## config.mk

```make
export PLATFORM = asap7
export DESIGN_NAME = collision_tracker
export DESIGN_NICKNAME = d
export VERILOG_FILES = /design/src/rtl/collision_tracker.sv
export SDC_FILE = /design/constraint.sdc
export NUM_CORES = 1
export LEC_CHECK = 0
export BUFFER_PORTS_ARGS = -buffer_cell BUFx4_ASAP7_75t_R
export CORE_ASPECT_RATIO = 1.75
export CORE_MARGIN = 1.2
export CORE_UTILIZATION = 40
export CORNER = BC
export CTS_BUF_LIST = BUFx16f_ASAP7_75t_R
export DETAILED_ROUTE_END_ITERATION = 6
export SYNTH_ARGS = -nofsm -noshare
export SYNTH_HDL_FRONTEND = slang
export SYNTH_SLANG_ARGS = --single-unit
```

## constraint.sdc

```tcl
# times in ps, capacitances in fF
create_clock -name Clk -period 422 [get_ports Clk]
set_input_delay 84.4 -clock Clk [delete_from_list [all_inputs] [get_ports Clk]]
set_output_delay 84.4 -clock Clk [all_outputs]
set_load 5 [all_outputs]
```

## src/rtl/collision_tracker.sv

```systemverilog
// Per-frame sprite overlap detector: counts overlapping drawn pixels per sprite and publishes flags at frame_start.
// Optional COLLISION_STICKY_EN: flags accumulate across frames until the consumer acknowledges.
module collision_tracker #(
  parameter int unsigned NUM_SPRITES = 17,
  parameter int unsigned MIN_OVERLAP = 2
) (
  input  logic                     Clk,
  input  logic                     Reset,
  input  logic                     frame_start,
  input  logic                     pixel_en,
  input  logic [4*NUM_SPRITES-1:0] sprite_codes,
  input  logic                     collision_ack,
  output logic [NUM_SPRITES-1:0]   collision,
  output logic                     collision_valid
);

  localparam int unsigned CNT_W = 4;

  typedef enum logic {ARM, SCAN} state_t;

  state_t                 state;
  logic [NUM_SPRITES-1:0] hit;
  logic                   en_d;
  logic [CNT_W-1:0]       cnt [NUM_SPRITES];

  logic [NUM_SPRITES-1:0] hit_c;
  logic [NUM_SPRITES-1:0] flags_c;
  logic [NUM_SPRITES-1:0] latch_c;
  logic                   overlap_c;

  // A sprite is drawn on this pixel when its colour code is non-transparent.
  always_comb begin
    hit_c = '0;
    for (int i = 0; i < int'(NUM_SPRITES); i++) begin
      hit_c[i] = (sprite_codes[4*i +: 4] != 4'h0);
    end
  end

  always_comb begin
    overlap_c = en_d && ($countones(hit) >= 2);
    flags_c   = '0;
    for (int i = 0; i < int'(NUM_SPRITES); i++) begin
      flags_c[i] = (cnt[i] == CNT_W'(MIN_OVERLAP));
    end
  end

  // An ack arriving with the latch means the old data was consumed, so it does not accumulate.
`ifdef COLLISION_STICKY_EN
  always_comb begin
    latch_c = flags_c;
    if (collision_valid && !collision_ack) begin
      latch_c = collision | flags_c;
    end
  end
`else
  always_comb begin
    latch_c = flags_c;
  end
`endif

  // Stage 1: registered pixel snapshot.
  always_ff @(posedge Clk) begin
    if (Reset) begin
      hit  <= '0;
      en_d <= 1'b0;
    end else begin
      hit  <= hit_c;
      en_d <= pixel_en;
    end
  end

  // Frame FSM, per-sprite saturating counters and the published result.
  always_ff @(posedge Clk) begin
    if (Reset) begin
      state           <= ARM;
      collision       <= '0;
      collision_valid <= 1'b0;
      for (int i = 0; i < int'(NUM_SPRITES); i++) begin
        cnt[i] <= '0;
      end
    end else begin
      if (collision_ack) begin
        collision_valid <= 1'b0;
      end
      case (state)
        ARM: begin
          if (frame_start) begin
            state <= SCAN;
          end
        end
        SCAN: begin
          if (frame_start) begin
            collision       <= latch_c;
            collision_valid <= 1'b1;
            for (int i = 0; i < int'(NUM_SPRITES); i++) begin
              cnt[i] <= '0;
            end
          end else begin
            for (int i = 0; i < int'(NUM_SPRITES); i++) begin
              if (overlap_c && hit[i] && (cnt[i] < CNT_W'(MIN_OVERLAP))) begin
                cnt[i] <= cnt[i] + CNT_W'(1);
              end
            end
          end
        end
        default: state <= ARM;
      endcase
    end
  end

endmodule

```

# Word-level counts from Yosys, hierarchy flattened
# Memories as Yosys holds them, arrays and structs flattened.
# Cells that the tools add are included.
# totals
memories	1
output_inout_bits	18
word_cells	290
ram_bits	68
latch_bits	0
reg_bits	37
romBits	0
input_bits	73
# memory_table
memory	depth	width	read_ports	rd_clocked_by_memory_dff	write_ports	line	source
cnt	17	4	17	0	17	24	logic [CNT_W-1:0] cnt [NUM_SPRITES];
# classes
mux	129
reduce_logical	53
eq_ne	17
add_sub_neg	33
div	0
n_shift	0
n_bitwise	34
order_cmp	18
mul	0
# op_table
operator	count
$mux W4	34
$mux W1	95
$add A4 B1 Y4 const B	17
$eq A4 B2 Y1 const B	17
$lt A4 B2 Y1 const B	17
$reduce_bool A4 Y1	17
$logic_and A1 B1 Y1	35
$or A1 B1 Y1	34
$add A1 B1 Y2	8
$add A2 B2 Y3	4
$add A3 B3 Y4	2
$add A5 B1 Y6	1
$ge A6 B2 Y1 const B	1
$add A4 B4 Y5	1
$reduce_and A2 Y1	1

# Logic depth before layout (Yosys ltp)
# Gate-level depths: netlist of the first run.
# depth
ltp_word	15
depth_mapped	12
depth_no_buf	10

# Least setup slack after synthesis of the first run
# No wires, ideal clock.
# synth_path
path_type	register to register
startpoint	register hit[1]
endpoint	memory cnt[5][0] (netlist: cnt[0][20])
setup_ps	15.2
stages_incl_launch_ff	11
arrival_ps	288.3
n_path_buf	2
slack_ps	118.5
required_ps	406.8
period_less_slack_ps	303.5
path_cell_list	DFFHQNx1 FAx1 FAx1 OA222x2 OA211x2 OA211x2 AO21x1 BUFx6f BUFx6f OAI21x1 AND3x2
# synth_rtl
item	line	source
start, declared	22	logic [NUM_SPRITES-1:0] hit;
start signal, assigned	67	hit <= hit_c;
end, declared	24	

==> reports/results.tsv, run 1 <==
metric	value	unit
synth warn	1	
placed inst area	69.1	µm²
post-cts resize count	0	
Final Wtd Congestion	0.515	
Setup crit start kind	flop	
share of cells above drive strength 1	29.9	%
dominant cell type by area after synthesis	DFFHQNx1	
RR Endpoint	cnt[0][5]	
clock latency on the worst-skew pair	39	ps
Final nets	574	
post-route cell area	72.5	µm²
Synth area leaders	DFFHQNx1 53%, INVx1 5.5%, NOR2x1 5.3%	
VDD IR max	3430	µV
most common cell after layout, fill and taps aside	DFFHQNx1	
first-pass GRT wire length	1.67	mm
most frequent cells in the layout	105 x DFFHQNx1, 90 x BUFx4, 72 x INVx1, 35 x NOR2x1, 23 x AO21x1	
cell count after synthesis	410	
Slew headroom	29.1	%
M4 WL post-DR	90	µm
Initial DRT Pass Iterations	4	
Reg clk slew, reported paths	11	ps
pre-CTS setup slack	89.6	ps
WP data arrival	361	ps
antenna viol nets, final	0	
Clock Root Buffer	BUFx16f	
Final Util	51.3	%
CTS tree	done	
Longest Clk Path Bufs	2	
Final Max Tran Viols	0	
DR iter-0 viols	92	
final setup TNS	0	ps
total grt overflow	0	
Syn Area/Cell	0.141	µm²
M3 Wirelength	470	µm
final worst-path cycle share	80.0	%
final hold vios	0	
Worst setup startpoint	hit[1]	
share of the synthesized area in the top cell type	53.0	%
Final WS setup	84.3	ps
I/O pins	91	
# hold bufs at CTS	0	
Net Count, Synth	487	
largest net degree at the start of global routing	51	
critical path class	reg -> reg	
CP max FO	33	
Post-Route WL	1.01	mm
DIE AREA	210	µm²
Die X	11.5	µm
library cells used by synthesis	25	
run status	completed	
Crit. End Element	flop	
core area	141	µm²
Sink Count	105	
Vias	3614	
Layout Skew	5.47	ps
area grow syn2layout	25.5	%
# Post-CTS Setup Buffers	0	
Setup crit end	cnt[0][5]	
unrepaired setup endpoints after global routing	no	
setup violators final	0	
mapped cell area	57.8	µm²
static leakage power	0.0442	µW
WP data required	446	ps
Worst Max-Slew Pin Slew	227	ps
worst r2r src	hit[1]	
Global Route Usage Sum	6.01	%
#FFs+latches synth	105	
vias per cell	5.85	
Seq/Total Area, Yosys	53.0	%
fmax	2960	MHz
WL M2	388	µm
CTS H-tree lvls	3	
Die H	18.3	µm
number of port buffers	90	
Final HPWL DP	771	µm
n_diodes	0	
Initial Util	40.9	%
Power Density	11300	mW/mm²
Avg WL per Cell	1.63	µm
worst reg2reg setup slack	84	ps
# fillers	740	
residual DRC count	0	
Min-Delay Path Class	reg -> reg	
total CTS buffers	9	
vias in the first global route	3811	
minimum clock period	338	ps
# Max-Cap Violations	0	
Rows	58	
r2r worst-path depth	9	
worst max-delay path, stage by stage, from the launching register on:
cell      delay [ps]
DFFHQNx1          45
FAx1              47
FAx1              49
OA222x2           25
OA211x2           25
OA211x2           29
AO21x1            15
BUFx3             37
OR3x1             34
AOI21x1           10
worst min-delay path by stage:
stage	from	to	slack, ps	depth (start not counted)
global route	cnt[0][45]	cnt[0][45]	40	1
finish	cnt[0][7]	cnt[0][7]	39	1
floorplan	cnt[0][31]	cnt[0][31]	37	1
CTS	cnt[0][15]	cnt[0][15]	39	1
detailed placement	cnt[0][15]	cnt[0][15]	39	1
global placement	cnt[0][7]	cnt[0][7]	38	1
registers in the layout, indices dropped and copies added, names as in the netlist:
name / flops
collision_valid: 1
collision: 17
cnt: 68
hit: 17
state: 1
en_d: 1
stage by stage:
step                      instances  total power (µW)  hold slack, ps
after CTS                       618               823            39.1
after global placement          601               472            38.2
after floorplan                 410               446            36.7
after global routing            618               837            40.1
after detailed placement        602               474            38.5
final                           618               819            38.9
Yosys cell counts:
library cell / number
AO21x1: 24
XNOR2x1: 1
NOR3x1: 2
AND4x1: 16
NOR2x1: 35
OA222x2: 1
AO31x2: 1
OR4x1: 18
NAND2x1: 3
AND2x2: 18
AOI21x1: 17
AND3x1: 6
BUFx2: 12
OR3x1: 16
BUFx12f: 1
DFFHQNx1: 105
OA21x2: 4
AND3x2: 12
OA211x2: 2
BUFx6f: 3
OAI21x1: 15
INVx1: 72
AND5x1: 19
FAx1: 4
XNOR2x2: 3
final cells by class:
cell class	instances	area (µm²)	area share [%]
clock inverters	7	0.569	0.784
repair buffers	92	9.48	13.1
clock buffers	9	2.89	3.98
multi-input cells	217	22.4	30.9
flip-flops and latches	105	30.6	42.2
inverters	72	3.15	4.34
well taps	116	3.38	4.67
routing by layer:
metal  vias to the layer above  GRT usage, %
M7                           -             0
M6                           2             0
M5                           2          3.02
M4                          46          2.95
M3                         167          11.6
M2                        1857          12.0
M1                        1540             -
kinds of logic (layout without fill, tap and decap cells):
logic type	after synthesis	in the layout	share of synthesized area, %
XOR/XNOR	4	4	1.14
flip-flops	105	105	53.0
AO/OA/AOI/OAI	64	64	11.9
adder cells (fa/ha/maj)	4	4	1.41
AND/OR/NAND/NOR	145	145	24.3
buffers and inverters	88	180	8.18
power breakdown:
group	internal [µW]	switching (µW)	leakage, µW	total (µW)
Combinational	46.1	33.6	0.0238	79.7
Clock	203	153	0.00334	356
Sequential	380	3.74	0.0171	383
Total	629	190	0.0442	819
(Power assumes the default switching activity.)
==> run 2, diff against run 1 <==
==> constraint.sdc (replaced) <==
# times in ps, capacitances in fF
create_clock -name Clk -period 332 [get_ports Clk]
set_input_delay 66.4 -clock Clk [delete_from_list [all_inputs] [get_ports Clk]]
set_output_delay 66.4 -clock Clk [all_outputs]
set_load 5 [all_outputs]
==> run 2 against run 1 <==
Design area up 1.3%. Core utilization up 0.66 points. Critical path depth unchanged. Setup slack worse by 77 ps. Global-route usage up 0.13 points. Routed wire length up 0.50%. First-iteration DRC count down 20%. Critical path type unchanged. Largest power group is now clock.
==> reports/results.tsv, run 2 (same netlist as run 1, synthesis figures left out) <==
metric	value	unit
WL M2	372	µm
first-pass GRT wire length	1.70	mm
Min-Delay Path Class	reg -> reg	
DIE AREA	210	µm²
setup violators final	0	
slowest stage delay, CP	50	ps
Sink Count	105	
M3 Wirelength	487	µm
run status	completed	
vias per cell	5.83	
post-cts resize count	0	
final setup TNS	0	ps
M4 WL post-DR	89	µm
Post-Route WL	1.01	mm
Reg clk slew, reported paths	11	ps
CTS H-tree lvls	3	
Pwr Total	1110	µW
Final Wtd Congestion	0.529	
VDD IR max	3900	µV
CP max FO	19	
minimum clock period	324	ps
share of cells above drive strength 1	30.4	%
Power Density	15000	mW/mm²
CTS tree	done	
core area	141	µm²
area grow syn2layout	27.2	%
Initial DRT Pass Iterations	4	
Vias	3615	
# fillers	737	
fmax	3080	MHz
Buf+Inv Stages, Crit Path	1	
antenna viol nets, final	0	
residual DRC count	0	
Clock Root Buffer	BUFx16f	
Final Max Tran Viols	0	
Setup crit start kind	flop	
Final HPWL DP	768	µm
# hold bufs at CTS	0	
number of port buffers	90	
static leakage power	0.0454	µW
Worst Max-Slew Pin Slew	109	ps
Initial Util	40.9	%
CP Depth	9	
flip-flop and latch area	30.6	µm²
CP delay by family, top	compound AO/OA/AOI/OAI gates	
WP data required	356	ps
Rows	58	
Longest Clk Path Bufs	2	
I/O pins	91	
worst hold path stage count	1	
Avg WL per Cell	1.63	µm
Layout Skew	3.94	ps
Crit. End Element	flop	
max reg flops	68	
final hold vios	0	
vias in the first global route	3834	
slowest stage cell on the critical path	FAx1	
most common cell after layout, fill and taps aside	DFFHQNx1	
critical path class	reg -> reg	
cell chain of the critical path	FAx1, FAx1, OA222x2, OA211x2, OA211x2, AO21x2, BUFx6f, OR3x1, AOI21x1	
Die H	18.3	µm
# Max-Cap Violations	0	
worst reg2reg setup slack	8	ps
n_diodes	0	
unrepaired setup endpoints after global routing	no	
largest net degree at the start of global routing	39	
# Post-CTS Setup Buffers	0	
total grt overflow	0	
multi-input logic area	22.4	µm²
Global Route Usage Sum	6.14	%
uppermost layer routed	M5	
Biggest register	cnt	
Die X	11.5	µm
most frequent cells in the layout	105 x DFFHQNx1, 90 x BUFx4, 72 x INVx1, 35 x NOR2x1, 22 x AO21x1	
DR iter-0 viols	74	
final worst-path cycle share	97.7	%
Slew headroom	66.0	%
total CTS buffers	9	
r2r worst-path depth	9	
Final nets	577	
largest registers	cnt: 68 flops, collision: 17 flops, hit: 17 flops	
clock latency on the worst-skew pair	38	ps
WP data arrival	348	ps
-- run 2: changes by cell type in the layout (fill, tap and decap cells not counted) --
cell | previous run | this run
BUFx10 | 1 | 0
INVx6 | 2 | 0
AO21x1 | 23 | 22
BUFx16f | 9 | 12
BUFx4f | 0 | 1
INVx3 | 3 | 0
AO21x2 | 1 | 2
BUFx6f | 0 | 3
INVx2 | 2 | 3
-- run 2: layout make-up --
type                            instances  area share (%)
Timing Repair Buffer                   95            13.4
Tap cell                              116            4.61
Sequential cell                       105            41.7
Clock buffer                           12            5.24
Clock inverter                          3           0.238
Inverter                               72            4.29
Multi-Input combinational cell        217            30.6
-- run 2: path summary, 6_finish.rpt --
kind,from,end
setup reg to reg,hit[1],cnt[0][9]
hold / removal,cnt[0][23],cnt[0][23]
hold reg to reg,cnt[0][23],cnt[0][23]
setup / recovery,hit[1],cnt[0][9]
-- run 2: metrics by stage --
stage	hold WS [ps]	util (%)	cell area, µm²	worst slack, ps	instances
floorplan	36.7	-	57.8	28.5	410
global placement	38.3	49.1	69.4	12.5	605
detailed placement	38.6	49.1	69.4	11.4	605
CTS	39.0	52.0	73.4	8.16	620
global route	39.9	52.0	73.4	0.719	620
finish	38.6	52.0	73.4	7.66	620
-- run 2: power breakdown --
part           switching, µW  internal (µW)
combinational           42.9           59.1
clock                    186            330
sequential              4.69            483
total                    233            872
-- run 2: worst register-to-register path: stages, from the launching register on --
cell	delay [ps]
DFFHQNx1	45
FAx1	48
FAx1	51
OA222x2	26
OA211x2	25
OA211x2	29
AO21x2	21
BUFx6f	18
OR3x1	39
AOI21x1	10
-- run 2: metal layers --
metal | vias to the layer above | track usage (%)
M7 | - | 0
M1 | 1545 | -
M4 | 46 | 2.93
M3 | 158 | 12.2
M6 | 0 | 0
M2 | 1866 | 11.7
M5 | 0 | 3.25
==> run 3, diff against run 2 <==
--- a/config.mk
+++ b/config.mk
@@ -6,7 +6,7 @@
 export NUM_CORES = 1
 export LEC_CHECK = 0
 export BUFFER_PORTS_ARGS = -buffer_cell BUFx4_ASAP7_75t_R
-export CORE_ASPECT_RATIO = 1.75
+export CORE_ASPECT_RATIO = 1.1
 export CORE_MARGIN = 1.2
 export CORE_UTILIZATION = 40
 export CORNER = BC
==> run 3 against run 2 <==
Core utilization decreased by 0.90 points. Die area decreased by 1.1%. Sequential share of layout area up 0.65 points. Sequential power about the same. Combinational power rose by 4%. Non-clock buffer count increased by 4. Clock skew fell by 0.19 ps. Power fell by 7.4%. Setup slack better by 2.2 ps. Via count up 2.2%. Design area is 1.5% lower. Cell count decreased by 3.2%. Critical path type unchanged.
==> reports/results.tsv, run 3 (same netlist as run 1, synthesis figures left out) <==
metric	value	unit
run status	completed	
Setup crit start kind	flop	
minimum clock period	322	ps
Slew headroom	65.5	%
WP data arrival	346	ps
clock latency on the worst-skew pair	38	ps
most frequent cells in the layout	105 x DFFHQNx1, 90 x BUFx4, 74 x INVx1, 35 x NOR2x1, 22 x AO21x1	
CP delay by family, top	compound AO/OA/AOI/OAI gates	
Min Hold Slack	38.4	ps
Layout Skew	3.75	ps
core area	142	µm²
fmax	3100	MHz
slowest stage delay, CP	52	ps
critical path class	reg -> reg	
final hold vios	0	
# hold bufs at CTS	0	
worst r2r src	hit[0]	
Post-Route WL	1.05	mm
share of cells above drive strength 1	30.5	%
Final nets	581	
Final HPWL DP	763	µm
DIE AREA	208	µm²
CTS tree	done	
CP Depth	10	
worst reg2reg setup slack	10	ps
# Max-Cap Violations	0	
Die H	15.0	µm
Power Density	14200	mW/mm²
fin cells	600	
static leakage power	0.0451	µW
Crit. End Element	flop	
VDD IR max	3600	µV
I/O pins	91	
Global Route Usage Sum	6.30	%
most common cell after layout, fill and taps aside	DFFHQNx1	
CTS H-tree lvls	3	
n_diodes	0	
# fillers	709	
final worst-path cycle share	97.0	%
Rows	46	
RR Endpoint	cnt[0][13]	
Avg WL per Cell	1.75	µm
Longest Clk Path Bufs	2	
Sink Count	105	
largest net degree at the start of global routing	36	
residual DRC count	0	
DR iter-0 viols	47	
vias in the first global route	3704	
Initial DRT Pass Iterations	2	
area grow syn2layout	25.2	%
total CTS buffers	9	
Min-Delay Path Class	reg -> reg	
r2r worst-path depth	10	
largest registers	cnt: 68 flops, collision: 17 flops, hit: 17 flops	
Buf+Inv Stages, Crit Path	2	
setup violators final	0	
Biggest register	cnt	
Final Max Tran Viols	0	
post-placement cell count	581	
CP max FO	9	
first-pass GRT wire length	1.71	mm
Clock Root Buffer	BUFx16f	
slowest stage cell on the critical path	FAx1	
Vias	3694	
vias per cell	6.16	
WP data required	356	ps
Final Wtd Congestion	0.520	
Die X	13.9	µm
number of port buffers	90	
Reg clk slew, reported paths	12	ps
max reg flops	68	
total grt overflow	0	
Worst setup startpoint	hit[0]	
Worst Max-Slew Pin Slew	110	ps
cell chain of the critical path	FAx1, FAx1, BUFx3, OA222x2, OA211x2, OA211x2, AO21x2, BUFx6f, OR3x1, AOI21x1	
Setup crit end	cnt[0][13]	
Initial Util	40.8	%
antenna viol nets, final	0	
[run 3: cell count changes in the layout (fill, tap and decap cells not counted)]
| cell | change |
|---|---|
| BUFx16f | -3 |
| INVx1 | +2 |
| INVx3 | +1 |
| BUFx3 | +3 |
| BUFx4f | +1 |
[run 3: worst register-to-register path, stage delays in order, from the launching register on]
cell      delay (ps)
DFFHQNx1          46
FAx1              53
FAx1              37
BUFx3             19
OA222x2           19
OA211x2           25
OA211x2           28
AO21x2            25
BUFx6f            19
OR3x1             26
AOI21x1           10
[run 3: what timing repair did]
| item | in CTS | in global routing |
|---|---|---|
| gates resized for setup | 0 | 5 |
| setup buffers | 0 | 2 |
| endpoints found under the setup margin | 0 | 17 |
| endpoints found under the hold margin | 0 | 0 |
[run 3: power breakdown]
group | switching, µW | total (µW) | internal [µW]
clock | 179 | 430 | 252
combinational | 44.2 | 106 | 61.8
sequential | 4.84 | 488 | 483
total | 228 | 1020 | 796
[run 3: through the flow]
step                      setup slack [ps]  TNS, ps  instance area, µm²  total power (µW)  util (%)
after floorplan                       28.5        0                57.8               567         -
after global placement                22.4        0                68.7               602      48.5
after detailed placement              16.1        0                68.7               603      48.5
after CTS                             11.7        0                71.9              1030      50.8
after global routing                -0.833    -2.33                72.3              1050      51.1
final                                 9.84        0                72.3              1020      51.1
[run 3: worst min path at each step]
stage,startpoint,end,slack (ps),depth (start not counted)
after CTS,cnt[0][31],cnt[0][31],39,1
after global placement,cnt[0][31],cnt[0][31],38,1
after detailed placement,cnt[0][31],cnt[0][31],38,1
after global routing,cnt[0][31],cnt[0][31],39,1
final,cnt[0][31],cnt[0][31],38,1
after floorplan,cnt[0][31],cnt[0][31],37,1
[run 3: cell type report]
cell class	count	area, µm²	share of cell area [%]
tap	92	2.68	3.71
clock buffer	9	2.89	3.99
timing repair buffer	99	10.2	14.1
inverter	72	3.15	4.35
sequential	105	30.6	42.3
clock inverter	6	0.335	0.464
multi-input combinational	217	22.4	31.0
[run 3: per-layer routing]
metal,up-vias,track usage [%],part of all wire [%],routed length [µm]
M5,0,2.50,4.2,44
M7,-,0,0,0
M4,44,3.43,9.9,104
M2,1935,13.5,41,426
M1,1553,-,-,-
M3,162,11.6,45,470
M6,0,0,0,0
